## config.mk

```make
export PLATFORM = asap7
export DESIGN_NAME = tacho_multi_flat
export DESIGN_NICKNAME = d
export VERILOG_FILES = /design/src/rtl/tacho_multi_if.sv /design/src/rtl/tacho_multi.sv /design/src/flat_wrapper.sv
export SDC_FILE = /design/constraint.sdc
export NUM_CORES = 1
export LEC_CHECK = 0
export BUFFER_PORTS_ARGS = -buffer_cell BUFx2_ASAP7_75t_R
export CAP_MARGIN = 20
export CORE_MARGIN = 0.75
export CORE_UTILIZATION = 50
export CORNER = TC
export DETAILED_ROUTE_END_ITERATION = 10
export GPL_ROUTABILITY_DRIVEN = 0
export PLACE_DENSITY = 0.75
export SLEW_MARGIN = 10
export SYNTH_ARGS = -nofsm -noshare
export SYNTH_HDL_FRONTEND = slang
export SYNTH_SLANG_ARGS = --single-unit
```

## constraint.sdc

```tcl
# times in ps, capacitances in fF
create_clock -name clk -period 350 [get_ports clk]
set_input_delay 52.5 -clock clk [delete_from_list [all_inputs] [get_ports clk]]
set_output_delay 52.5 -clock clk [all_outputs]
set_load 1 [all_outputs]
```

## src/rtl/tacho_multi_if.sv

```systemverilog
// CSR bus bundle for tacho_multi: address, write data/strobe and combinational read data.
interface tacho_multi_if;
  logic [4:0] csr_a;
  logic [7:0] csr_di;
  logic       csr_we;
  logic [7:0] csr_do;

  modport master (output csr_a, csr_di, csr_we, input csr_do);
  modport slave  (input csr_a, csr_di, csr_we, output csr_do);
endinterface

```

## src/rtl/tacho_multi.sv

```systemverilog
// Multi-channel fan tachometer: per-channel pulse counters snapshotted on ce_1hz,
// overflow/stall sticky status with W1C clear and a registered interrupt.
module tacho_multi #(
  parameter logic [4:0] BASE_ADDR = 5'h0,
  parameter int         NUM_CH    = 2,
  parameter int         CNT_W     = 12,
  parameter int         STALL_SEC = 3
) (
  input  logic              clk,
  input  logic              rst_n,
  tacho_multi_if.slave      csr,
  input  logic              ce_1hz,
  input  logic [NUM_CH-1:0] tacho_in,
  output logic              irq
);

  localparam logic [3:0]       CH_MASK   = 4'((1 << NUM_CH) - 1);
  localparam logic [4:0]       LAST_OFF  = 5'(2 + 2 * NUM_CH);
  localparam logic [CNT_W-1:0] CNT_MAX   = '1;
  localparam logic [2:0]       STALL_MAX = 3'(STALL_SEC);

  logic [3:0] en_reg;
  logic       hold_reg;
  logic [3:0] ie_reg;
  logic [3:0] ovf_reg;
  logic [3:0] stall_reg;
  logic       irq_reg;

  logic [3:0]       ovf_set;
  logic [3:0]       stall_set;
  logic [3:0]       ovf_next;
  logic [3:0]       stall_next;
  logic [7:0]       w1c_mask;
  logic [3:0][15:0] snap_rd;

  logic [5:0] off_full;
  logic [4:0] off_addr;
  logic       in_range;
  logic       wr_ctrl0;
  logic       wr_ctrl1;
  logic       wr_status;
  logic [7:0] rd_data;

  // Offset computed one bit wider so addresses below BASE_ADDR show up as negative.
  assign off_full  = {1'b0, csr.csr_a} - {1'b0, BASE_ADDR};
  assign off_addr  = off_full[4:0];
  assign in_range  = !off_full[5] && (off_addr <= LAST_OFF);
  assign wr_ctrl0  = csr.csr_we && in_range && (off_addr == 5'd0);
  assign wr_ctrl1  = csr.csr_we && in_range && (off_addr == 5'd1);
  assign wr_status = csr.csr_we && in_range && (off_addr == 5'd2);

  assign w1c_mask   = wr_status ? csr.csr_di : 8'h00;
  // Set events are OR-ed in after the clear so a same-cycle set survives a W1C.
  assign ovf_next   = ((ovf_reg & ~w1c_mask[7:4]) | ovf_set) & CH_MASK;
  assign stall_next = ((stall_reg & ~w1c_mask[3:0]) | stall_set) & CH_MASK;

  always_ff @(posedge clk or negedge rst_n) begin
    if (!rst_n) begin
      en_reg    <= 4'h0;
      hold_reg  <= 1'b0;
      ie_reg    <= 4'h0;
      ovf_reg   <= 4'h0;
      stall_reg <= 4'h0;
      irq_reg   <= 1'b0;
    end else begin
      if (wr_ctrl0) begin
        en_reg   <= csr.csr_di[3:0] & CH_MASK;
        hold_reg <= csr.csr_di[4];
      end
      if (wr_ctrl1) begin
        ie_reg <= csr.csr_di[3:0] & CH_MASK;
      end
      ovf_reg   <= ovf_next;
      stall_reg <= stall_next;
      irq_reg   <= |((ovf_reg | stall_reg) & ie_reg);
    end
  end

  assign irq = irq_reg;

  genvar gi;
  generate
    for (gi = 0; gi < 4; gi++) begin : g_ch
      if (gi < NUM_CH) begin : g_on
        logic [2:0]       sync_reg;
        logic [CNT_W-1:0] cnt_reg;
        logic [CNT_W-1:0] snap_reg;
        logic [2:0]       stall_cnt_reg;
        logic             armed_reg;
        logic             ev;

        // sync_reg[1] is the synchronised level, sync_reg[2] its previous value.
        assign ev = sync_reg[2] & ~sync_reg[1];

        always_ff @(posedge clk or negedge rst_n) begin
          if (!rst_n) begin
            sync_reg <= 3'b000;
          end else begin
            sync_reg <= {sync_reg[1:0], tacho_in[gi]};
          end
        end

        // armed_reg discards the partial window between enable and the first ce_1hz.
        always_ff @(posedge clk or negedge rst_n) begin
          if (!rst_n) begin
            cnt_reg       <= '0;
            snap_reg      <= '0;
            stall_cnt_reg <= 3'd0;
            armed_reg     <= 1'b0;
          end else if (!en_reg[gi]) begin
            cnt_reg       <= '0;
            snap_reg      <= '0;
            stall_cnt_reg <= 3'd0;
            armed_reg     <= 1'b0;
          end else if (ce_1hz) begin
            cnt_reg   <= ev ? {{(CNT_W-1){1'b0}}, 1'b1} : '0;
            armed_reg <= 1'b1;
            if (armed_reg && !hold_reg) begin
              snap_reg <= cnt_reg;
            end
            if (cnt_reg == '0) begin
              if (stall_cnt_reg < STALL_MAX) begin
                stall_cnt_reg <= stall_cnt_reg + 3'd1;
              end
            end else begin
              stall_cnt_reg <= 3'd0;
            end
          end else if (ev && (cnt_reg != CNT_MAX)) begin
            cnt_reg <= cnt_reg + 1'b1;
          end
        end

        assign ovf_set[gi]   = en_reg[gi] & ev & ~ce_1hz & (cnt_reg == CNT_MAX);
        assign stall_set[gi] = en_reg[gi] & ce_1hz & (cnt_reg == '0) &
                               (stall_cnt_reg == STALL_MAX - 3'd1);
        assign snap_rd[gi]   = 16'(snap_reg);
      end else begin : g_off
        assign ovf_set[gi]   = 1'b0;
        assign stall_set[gi] = 1'b0;
        assign snap_rd[gi]   = 16'h0000;
      end
    end
  endgenerate

  always_comb begin
    rd_data = 8'h00;
    if (in_range) begin
      case (off_addr)
        5'd0: rd_data = {3'b000, hold_reg, en_reg};
        5'd1: rd_data = {4'b0000, ie_reg};
        5'd2: rd_data = {ovf_reg, stall_reg};
        default: begin
          for (int c = 0; c < 4; c++) begin
            if (off_addr == 5'(3 + 2 * c)) rd_data = snap_rd[c][7:0];
            if (off_addr == 5'(4 + 2 * c)) rd_data = snap_rd[c][15:8];
          end
        end
      endcase
    end
  end

  assign csr.csr_do = rd_data;

endmodule
```

## src/flat_wrapper.sv

```systemverilog
// flat-port wrapper written by rule: the top's interface ports become plain ports
module tacho_multi_flat 
#(
  parameter logic [4:0] BASE_ADDR = 5'h0,
  parameter int         NUM_CH    = 2,
  parameter int         CNT_W     = 12,
  parameter int         STALL_SEC = 3
)
  (clk, rst_n, ce_1hz, tacho_in, irq, csr_csr_a, csr_csr_di, csr_csr_we, csr_csr_do);
  tacho_multi_if csr_i ();
  input  logic clk;
  input  logic rst_n;
  input  logic ce_1hz;
  input  logic [NUM_CH-1:0] tacho_in;
  output logic irq;
  input wire logic [$bits(csr_i.csr_a)-1:0] csr_csr_a;
  input wire logic [$bits(csr_i.csr_di)-1:0] csr_csr_di;
  input wire logic [$bits(csr_i.csr_we)-1:0] csr_csr_we;
  output wire logic [$bits(csr_i.csr_do)-1:0] csr_csr_do;
  assign csr_i.csr_a = csr_csr_a;
  assign csr_i.csr_di = csr_csr_di;
  assign csr_i.csr_we = csr_csr_we;
  assign csr_csr_do = csr_i.csr_do;
  tacho_multi #(.BASE_ADDR(BASE_ADDR), .NUM_CH(NUM_CH), .CNT_W(CNT_W), .STALL_SEC(STALL_SEC)) u_core (.clk(clk), .rst_n(rst_n), .csr(csr_i), .ce_1hz(ce_1hz), .tacho_in(tacho_in), .irq(irq));
endmodule
```

==> flow_metrics.tcl, run 1 <==
set metrics [dict create \
    cap_violations 0 \
    clock_latency_ps 64 \
    final_nets 453 \
    io_pins 28 \
    die_h_um 11.9 \
    setup_tns_ps 0 \
    syn-cell-area_sq_um 54.1 \
    cts_tree "built" \
    synth.top_cell.area_share_pct 50.5 \
    synth.area.top_cells "DFFASRHQNx1, OAI22x1, OAI21x1, NAND2x1, OR3x1" \
    r2r-start "u_core.g_ch[0].g_on.cnt_reg[3]$_DFFE_PN0P_" \
    power.density_cell_area_nw_per_um2 7260 \
    crit_path_max_fanout 8 \
    via_per_inst 7.39 \
    ir_drop_v 0.00340 \
    r2r-end "u_core.g_ch[0].g_on.cnt_reg[8]$_DFFE_PN0P_" \
    wl_per_cell_um 1.96 \
    drive_gt1_share_pct 25.1 \
    timing.final.ws_setup_ps 46.8 \
    worstPathRequired_ps 298 \
    yosys.area.top_type "DFFASRHQNx1" \
    cts.path.max_buffers 2 \
    total_power_uw 452 \
    drt_iter0_markers 148 \
    outcome "finished, final reports clean" \
    max_slew_margin_pct 51.3 \
    drv_slew 0 \
    holdWs_ps 5.71 \
    start_kind "primary input" \
    row_count 38 \
    syn_to_final_growth_pct 15.1 \
    finalHoldViolCount 0 \
    r2r_slack_ps 49 \
    critPathCaptureType "output port" \
    grt_overflow 0 \
    die-area_sq_um 142 \
    dpl.hpwl_um 737 \
    dp_slack_ps 47.8 \
    hp-class "primary input to asynchronous set/reset pin" \
    drt-total-wl_um 1010 \
    core_area_sq_um 106 \
    grt_pass1_wl_um 1680 \
    utilization_pct 58.5 \
    max_freq_mhz 3300 \
    crit_type "primary input to output port" \
    synth_cell_type_count 32 \
    post-cts-setup-buffers 0 \
    diodes 0 \
    ctsRootBufferMaster "BUFx2" \
    r2r_cells 4 \
    synth_common_cells "DFFASRHQNx1, INVx1, OAI22x1" \
    ys_seq_elements 72 \
    seq_area_frac_synth_pct 50.5 \
    tightest_slew_ps 156 \
    grt_pass1_vias 3442 \
    synth.most_common_cell "DFFASRHQNx1" \
    fin_worst_skew_ps 5.65 \
    synth_warnings 1 \
    avgSynthCellArea_sq_um 0.160 \
    rsz0062_at_grt "no" \
    synthFlopType "DFFASRHQNx1" \
    vias 3806 \
    finalWorstPathRequiredPeriod_ps 303 \
    grt_max_degree 40 \
    async_reset_ff_share_pct 100 \
    first_pass_iters 4 \
    antenna_left 0 \
    post-route-period-util_pct 86.6 \
    htree_num_levels 3 \
    port-buffer-count 23 \
    cp_data_arrival_time_ps 251 \
    leakage_nw 40.8 \
    clk_transition_reported_paths_ps 33 \
    start_util_pct 50.8 \
    post-route-drc-count 0 \
    cts_buffers 9 \
    grt.total_usage_pct 9.41 \
    cts_sinks 72 \
    die_x_um 11.9 \
    netlist_instances 337 \
    finalSetupViolCount 0 \
]
==> critical path, stage by stage <==
cell,delay (ps)
BUFx2,19
INVx1,18
OR5x1,79
OA22x2,41
NAND3x1,17
BUFx2,21
==> area by class of cell <==
type                    count  area, sq um
fillers                   536         44.1
flip-flops and latches     72         27.3
multi-input cells         212         23.6
tie cells                  72         3.15
repair buffers             39         3.08
well taps                  76         2.22
clock buffers              15         1.56
inverters                  28         1.22
clock inverters             1       0.0729
==> placed cells by master, fill, tap and decap left out, types with 3 or more instances in the layout <==
| cell type | netlist | final |
|---|---|---|
| OA222x2 | 3 | 3 |
| OA22x2 | 10 | 10 |
| NOR3x1 | 4 | 4 |
| AND4x1 | 4 | 4 |
| OAI22x1 | 26 | 26 |
| BUFx2 | 19 | 38 |
| OA21x2 | 13 | 13 |
| OA211x2 | 11 | 11 |
| AND3x1 | 9 | 9 |
| OR4x1 | 12 | 12 |
| AND2x2 | 3 | 3 |
| OAI21x1 | 16 | 16 |
| INVx1 | 28 | 28 |
| NOR2x1 | 10 | 10 |
| AOI21x1 | 5 | 5 |
| TIEHIx1 | 1 | 72 |
| OR2x2 | 8 | 8 |
| OR5x1 | 14 | 14 |
| AO21x1 | 11 | 11 |
| BUFx3 | 4 | 11 |
| DFFASRHQNx1 | 72 | 72 |
| OR4x2 | 4 | 4 |
| OR3x1 | 19 | 19 |
| NAND2x1 | 19 | 19 |
==> metal layers <==
layer	share of wire, %	wire length, um	up-vias	global-route usage (%)
M2	38	379	2149	23.2
M1	-	-	1368	-
M7	0	0	-	0
M3	50	502	267	18.2
M4	11	108	22	2.29
M5	1.7	17	0	2.76
M6	0	0	0	0
==> repair_timing <==
action                    4_1_cts  5_1_grt
gates resized for setup         0        0
hold buffers                    4        0
hold endpoints to repair        2        0
==> logic make-up (layout without fill, tap and decap cells) <==
logic type	after synthesis	in the layout	share of synthesized area [%]
and+or+nand+nor	112	112	20.5
AOI/OAI and AO/OA	100	100	23.2
DFF	72	72	50.5
buffers and inverters	52	83	5.74
other	1	72	0.0809
==> report_power, final <==
part	internal [mW]	total [mW]	switching (mW)	leakage, nW
sequential	0.182	0.200	0.0183	11.2
clock	0.0752	0.158	0.0827	1.92
combinational	0.0365	0.0941	0.0576	27.6
==> worst max path at each step <==
stage,from,endpoint,slack [ps],cells after the start
final,csr_csr_a[0],csr_csr_do[1],47,6
after global routing,u_core.g_ch[0].g_on.cnt_reg[3]$_DFFE_PN0P_,u_core.g_ch[0].g_on.cnt_reg[8]$_DFFE_PN0P_,39,4
after CTS,csr_csr_a[0],csr_csr_do[0],47,6
after detailed placement,csr_csr_a[0],csr_csr_do[0],48,6
after global placement,csr_csr_a[0],csr_csr_do[0],49,6
after floorplan,u_core.g_ch[0].g_on.cnt_reg[0]$_DFFE_PN0P_,u_core.g_ch[0].g_on.cnt_reg[9]$_DFFE_PN0P_,71,5
==> metrics by stage <==
| stage | area [sq um] | cells |
|---|---|---|
| 2_1_floorplan | 57.2 | 408 |
| 3_3_place_gp | 60.3 | 495 |
| 3_5_place_dp | 60.3 | 495 |
| 4_1_cts | 62.2 | 515 |
| 5_1_grt | 62.2 | 515 |
| 6_report | 62.2 | 515 |
No activity file was read; power rests on OpenSTA's default activity.
==> run 2, diff against run 1 <==
Settings changed: CORE_UTILIZATION 50 to 40, PLACE_DENSITY 0.75 to 0.64.
==> run 2 against run 1 <==
  * Combinational power barely moved
  * Non-clock buffer count decreased by 2
  * Sequential share of layout area is 0.18 points lower
  * Clock skew shrank 2.2 ps
  * Highest routed layer unchanged
==> flow_metrics.tcl, run 2 (same netlist as run 1, synthesis figures left out) <==
set metrics [dict create \
    cts_sinks 72 \
    grt_max_degree 51 \
    start_kind "primary input" \
    tightest_slew_ps 156 \
    fin_worst_skew_ps 3.49 \
    post-cts-setup-buffers 0 \
    row_count 42 \
    wl_m4_um 76 \
    layout_common_cells "DFFASRHQNx1, TIEHIx1, BUFx2" \
    gr-max-usage-layer "M2" \
    grt_pass1_wl_um 1690 \
    critPathCaptureType "output port" \
    fill_cells 679 \
    htree_num_levels 3 \
    finalWorstPathRequiredPeriod_ps 305 \
    antenna_left 0 \
    power.density_cell_area_nw_per_um2 7570 \
    drt_iter0_markers 110 \
    worstPathRequired_ps 298 \
    post-route-drc-count 0 \
    die_h_um 13.1 \
    cpPeakStageDelay_ps 79 \
    drv_slew 0 \
    cp_data_arrival_time_ps 253 \
    cap_violations 0 \
    cts_tree "built" \
    clock_latency_ps 63 \
    drive_gt1_share_pct 24.5 \
    max_freq_mhz 3280 \
    dpl.hpwl_um 757 \
    cts.path.max_buffers 2 \
    clk_transition_reported_paths_ps 22 \
    finalHoldViolCount 0 \
    grt_overflow 0 \
    critPathMostFrequentCell "BUFx2" \
    final_nets 451 \
    wl_m2_um 459 \
    outcome "finished, final reports clean" \
    ir_drop_v 0.00202 \
    wl_per_cell_um 2.05 \
    use_m4_pct 2.01 \
    m2_usage_pct 18.9 \
    post_cts_resized 0 \
    die-area_sq_um 172 \
    first_pass_iters 3 \
    port-buffer-count 23 \
    syn_to_final_growth_pct 15.6 \
    diodes 0 \
    finalSetupViolCount 0 \
    placedInstanceArea_sq_um 60.3 \
    crit_chain "BUFx2 -> INVx1 -> OR5x1 -> OA22x2 -> NAND3x1 -> BUFx2" \
    via_per_inst 7.28 \
    leakage_nw 40.7 \
    timing.final.ws_setup_ps 44.7 \
    grt.total_usage_pct 7.75 \
    io_pins 28 \
    grt_pass1_vias 3329 \
    hp-class "primary input to asynchronous set/reset pin" \
    post-route-period-util_pct 87.2 \
    rsz0062_at_grt "no" \
    die_x_um 13.1 \
    dp_slack_ps 46.6 \
    start_util_pct 41.1 \
    crit_path_max_fanout 8 \
    cts_buffers 9 \
    cts_hold_buf 3 \
    wl_m3_um 504 \
    crit_type "primary input to output port" \
    drt-total-wl_um 1060 \
    stdcell_area_sq_um 62.5 \
    cpMaxStageDelayCell "OR5x1" \
    max_slew_margin_pct 51.4 \
    ctsRootBufferMaster "BUFx4" \
    m3_usage_pct 14.4 \
    setup_tns_ps 0 \
    core_area_sq_um 132 \
    vias 3783 \
]
run 2: changes by cell type in the layout (fill, tap and decap cells not counted), sizes merged:
| cell | before | now |
|---|---|---|
| BUF | 54 | 51 |
run 2: cell type report:
| class | instances | area, sq um | share of cell area [%] |
|---|---|---|---|
| Clock buffer | 14 | 1.78 | 2.85 |
| Clock inverter | 1 | 0.0729 | 0.117 |
| Inverter | 28 | 1.22 | 1.96 |
| Multi-Input combinational cell | 212 | 23.6 | 37.8 |
| Sequential cell | 72 | 27.3 | 43.7 |
| Tap cell | 84 | 2.45 | 3.92 |
| Tie cell | 72 | 3.15 | 5.04 |
| Timing Repair Buffer | 37 | 2.89 | 4.62 |
run 2: where the power goes:
group | leakage (nW) | internal, mW | switching, mW | total, mW
Clock | 2.38 | 0.0952 | 0.0819 | 0.177
Combinational | 27.0 | 0.0365 | 0.0578 | 0.0944
Sequential | 11.2 | 0.182 | 0.0189 | 0.201
Total | 40.7 | 0.314 | 0.159 | 0.473
run 2: final timing paths:
path | from | to | slack [ps] | cells after the start
worst min-delay path | rst_n | u_core.g_ch[0].g_on.sync_reg[0]$_DFF_PN0_ | 13 | 2
worst max-delay path | csr_csr_a[0] | csr_csr_do[1] | 45 | 6
worst max register to register | u_core.g_ch[0].g_on.cnt_reg[2]$_DFFE_PN0P_ | u_core.g_ch[0].g_on.cnt_reg[8]$_DFFE_PN0P_ | 48 | 4
worst min register to register | u_core.g_ch[1].g_on.sync_reg[0]$_DFF_PN0_ | u_core.g_ch[1].g_on.sync_reg[1]$_DFF_PN0_ | 46 | 1
min in group clk | csr_csr_di[4] | u_core.hold_reg$_DFFE_PN0P_ | 14 | 2
max in group asynchronous | rst_n | u_core.ovf_reg[1]$_DFF_PN0_ | 232 | 3
run 2: metrics by stage:
stage	power, mW	utilization (%)	hold WS (ps)	std cells
2_1_floorplan	0.284	-	31.3	408
3_3_place_gp	0.298	45.8	46.6	500
3_5_place_dp	0.299	45.8	47.1	500
4_1_cts	0.476	47.4	2.38	518
5_1_grt	0.491	47.5	7.75	520
6_report	0.473	47.5	13.1	520
run 2: per-layer routing:
| layer | part of all wire, % | up-vias |
|---|---|---|
| M7 | 0 | - |
| M6 | 0 | 0 |
| M5 | 2.3 | 0 |
| M4 | 7.1 | 26 |
| M3 | 47 | 197 |
| M2 | 43 | 2197 |
| M1 | - | 1363 |
run 2: critical path, delay by kind of cell:
| kind | cells | cell delay (ps) |
|---|---|---|
| and+or+nand+nor | 2 | 98 |
| buffers and inverters | 3 | 60 |
| AOI/OAI and AO/OA | 1 | 41 |
==> run 3, diff against run 2 <==
Settings changed: PLACE_DENSITY 0.64 to 0.66.
Clock period 350 ps to 260 ps, I/O delays scaled along.
==> run 3 against run 2 <==
  * Final cell count up 9.0%
  * Worst setup slack worse by 38 ps
  * Via count up 4.8%
  * Largest cell class unchanged
  * Highest routed layer unchanged
==> flow_metrics.tcl, run 3 (same netlist as run 1, synthesis figures left out) <==
set metrics [dict create \
    max_freq_mhz 3950 \
    max_slew_margin_pct 60.5 \
    finalSetupViolCount 0 \
    htree_num_levels 3 \
    cp_data_arrival_time_ps 214 \
    cts_tree "built" \
    fin_worst_skew_ps 3.97 \
    placedInstanceArea_sq_um 63.5 \
    grt.total_usage_pct 8.03 \
    drive_gt1_share_pct 32.7 \
    cts_sinks 72 \
    port-buffer-count 23 \
    grt_pass1_wl_um 1770 \
    finalWorstPathRequiredPeriod_ps 253 \
    post-route-period-util_pct 97.5 \
    grt_max_degree 27 \
    start_util_pct 41.1 \
    drv_slew 0 \
    wl_per_cell_um 1.90 \
    grt_pass1_vias 3664 \
    syn_to_final_growth_pct 23.5 \
    dp_slack_ps -2.96 \
    outcome "finished, final reports clean" \
    dpl.hpwl_um 796 \
    final_nets 497 \
    critPathCaptureType "output port" \
    ir_drop_v 0.00271 \
    power.density_cell_area_nw_per_um2 9970 \
    leakage_nw 48.8 \
    ctsRootBufferMaster "BUFx4" \
    core_area_sq_um 132 \
    via_per_inst 6.99 \
    clk_transition_reported_paths_ps 24 \
    first_pass_iters 3 \
    antenna_left 0 \
    diodes 0 \
    total_power_uw 666 \
    drt_iter0_markers 69 \
    clock_latency_ps 64 \
    die-area_sq_um 172 \
    drt-total-wl_um 1080 \
    timing.final.ws_setup_ps 6.55 \
    cts.path.max_buffers 2 \
    grt_overflow 0 \
    start_kind "primary input" \
    cap_violations 0 \
    crit_type "primary input to output port" \
    vias 3966 \
    setup_tns_ps 0 \
    tightest_slew_ps 126 \
    row_count 42 \
    die_x_um 13.1 \
    die_h_um 13.1 \
    io_pins 28 \
    finalHoldViolCount 0 \
    worstPathRequired_ps 221 \
    post-route-drc-count 0 \
    hp-class "primary input to asynchronous set/reset pin" \
    rsz0062_at_grt "yes" \
    stdcell_area_sq_um 66.8 \
    crit_path_max_fanout 6 \
    cts_buffers 9 \
    layout_common_cells "DFFASRHQNx1, TIEHIx1, BUFx3" \
]
## run 3: layer usage
layer / vias to the layer above / routed length [um] / GRT usage, %
M7: - / 0 / 0
M6: 0 / 0 / 0
M5: 0 / 29 / 3.25
M4: 23 / 95 / 1.94
M3: 220 / 517 / 15.4
M2: 2267 / 435 / 18.9
M1: 1456 / - / -
## run 3: timing repair
item / CTS / global route
setup buffers: 5 / 3
gates resized for setup: 1 / 6
endpoints found under the hold margin: 31 / 0
pin swaps: 3 / 8
hold buffers: 9 / 0
setup endpoints to repair: 2 / 14
## run 3: final timing paths
kind | to | slack, ps | cells past startpoint | start
max in group asynchronous | u_core.g_ch[1].g_on.cnt_reg[7]$_DFFE_PN0P_ | 172 | 3 | rst_n
worst max register to register | u_core.g_ch[0].g_on.cnt_reg[10]$_DFFE_PN0P_ | 7 | 4 | u_core.g_ch[0].g_on.cnt_reg[0]$_DFFE_PN0P_
worst min-delay path | u_core.g_ch[0].g_on.cnt_reg[0]$_DFFE_PN0P_ | 6 | 2 | rst_n
worst max-delay path | csr_csr_do[1] | 7 | 7 | csr_csr_a[1]
min in group clk | u_core.g_ch[0].g_on.sync_reg[0]$_DFF_PN0_ | 8 | 3 | tacho_in[0]
worst min register to register | u_core.g_ch[1].g_on.sync_reg[1]$_DFF_PN0_ | 47 | 1 | u_core.g_ch[1].g_on.sync_reg[0]$_DFF_PN0_
## run 3: metrics by stage
step / hold slack (ps) / cells / util (%)
final: 5.80 / 567 / 50.7
after global routing: 3.15 / 567 / 50.7
after CTS: 5.28 / 565 / 50.5
after detailed placement: 44.5 / 535 / 48.2
after global placement: 44.4 / 535 / 48.2
after floorplan: 17.8 / 408 / -
## run 3: final cells by class
cell class	instances	area (sq um)
Clock buffer	15	1.90
Clock inverter	1	0.0729
Fill cell	676	64.9
Inverter	28	1.25
Multi-Input combinational cell	212	23.7
Sequential cell	72	27.3
Tap cell	84	2.45
Tie cell	72	3.15
Timing Repair Buffer	83	7.01
## run 3: power breakdown
| group | switching, mW | total [mW] | internal (mW) | leakage, nW |
|---|---|---|---|---|
| clock | 0.112 | 0.247 | 0.134 | 2.48 |
| sequential | 0.0202 | 0.266 | 0.245 | 11.2 |
| combinational | 0.0874 | 0.153 | 0.0660 | 35.1 |
## run 3: worst max-delay path, stage by stage
cell     delay, ps
BUFx3           18
INVx2           10
OR5x1           57
BUFx3           25
OA222x2         29
NAND3x1         16
BUFx3           20
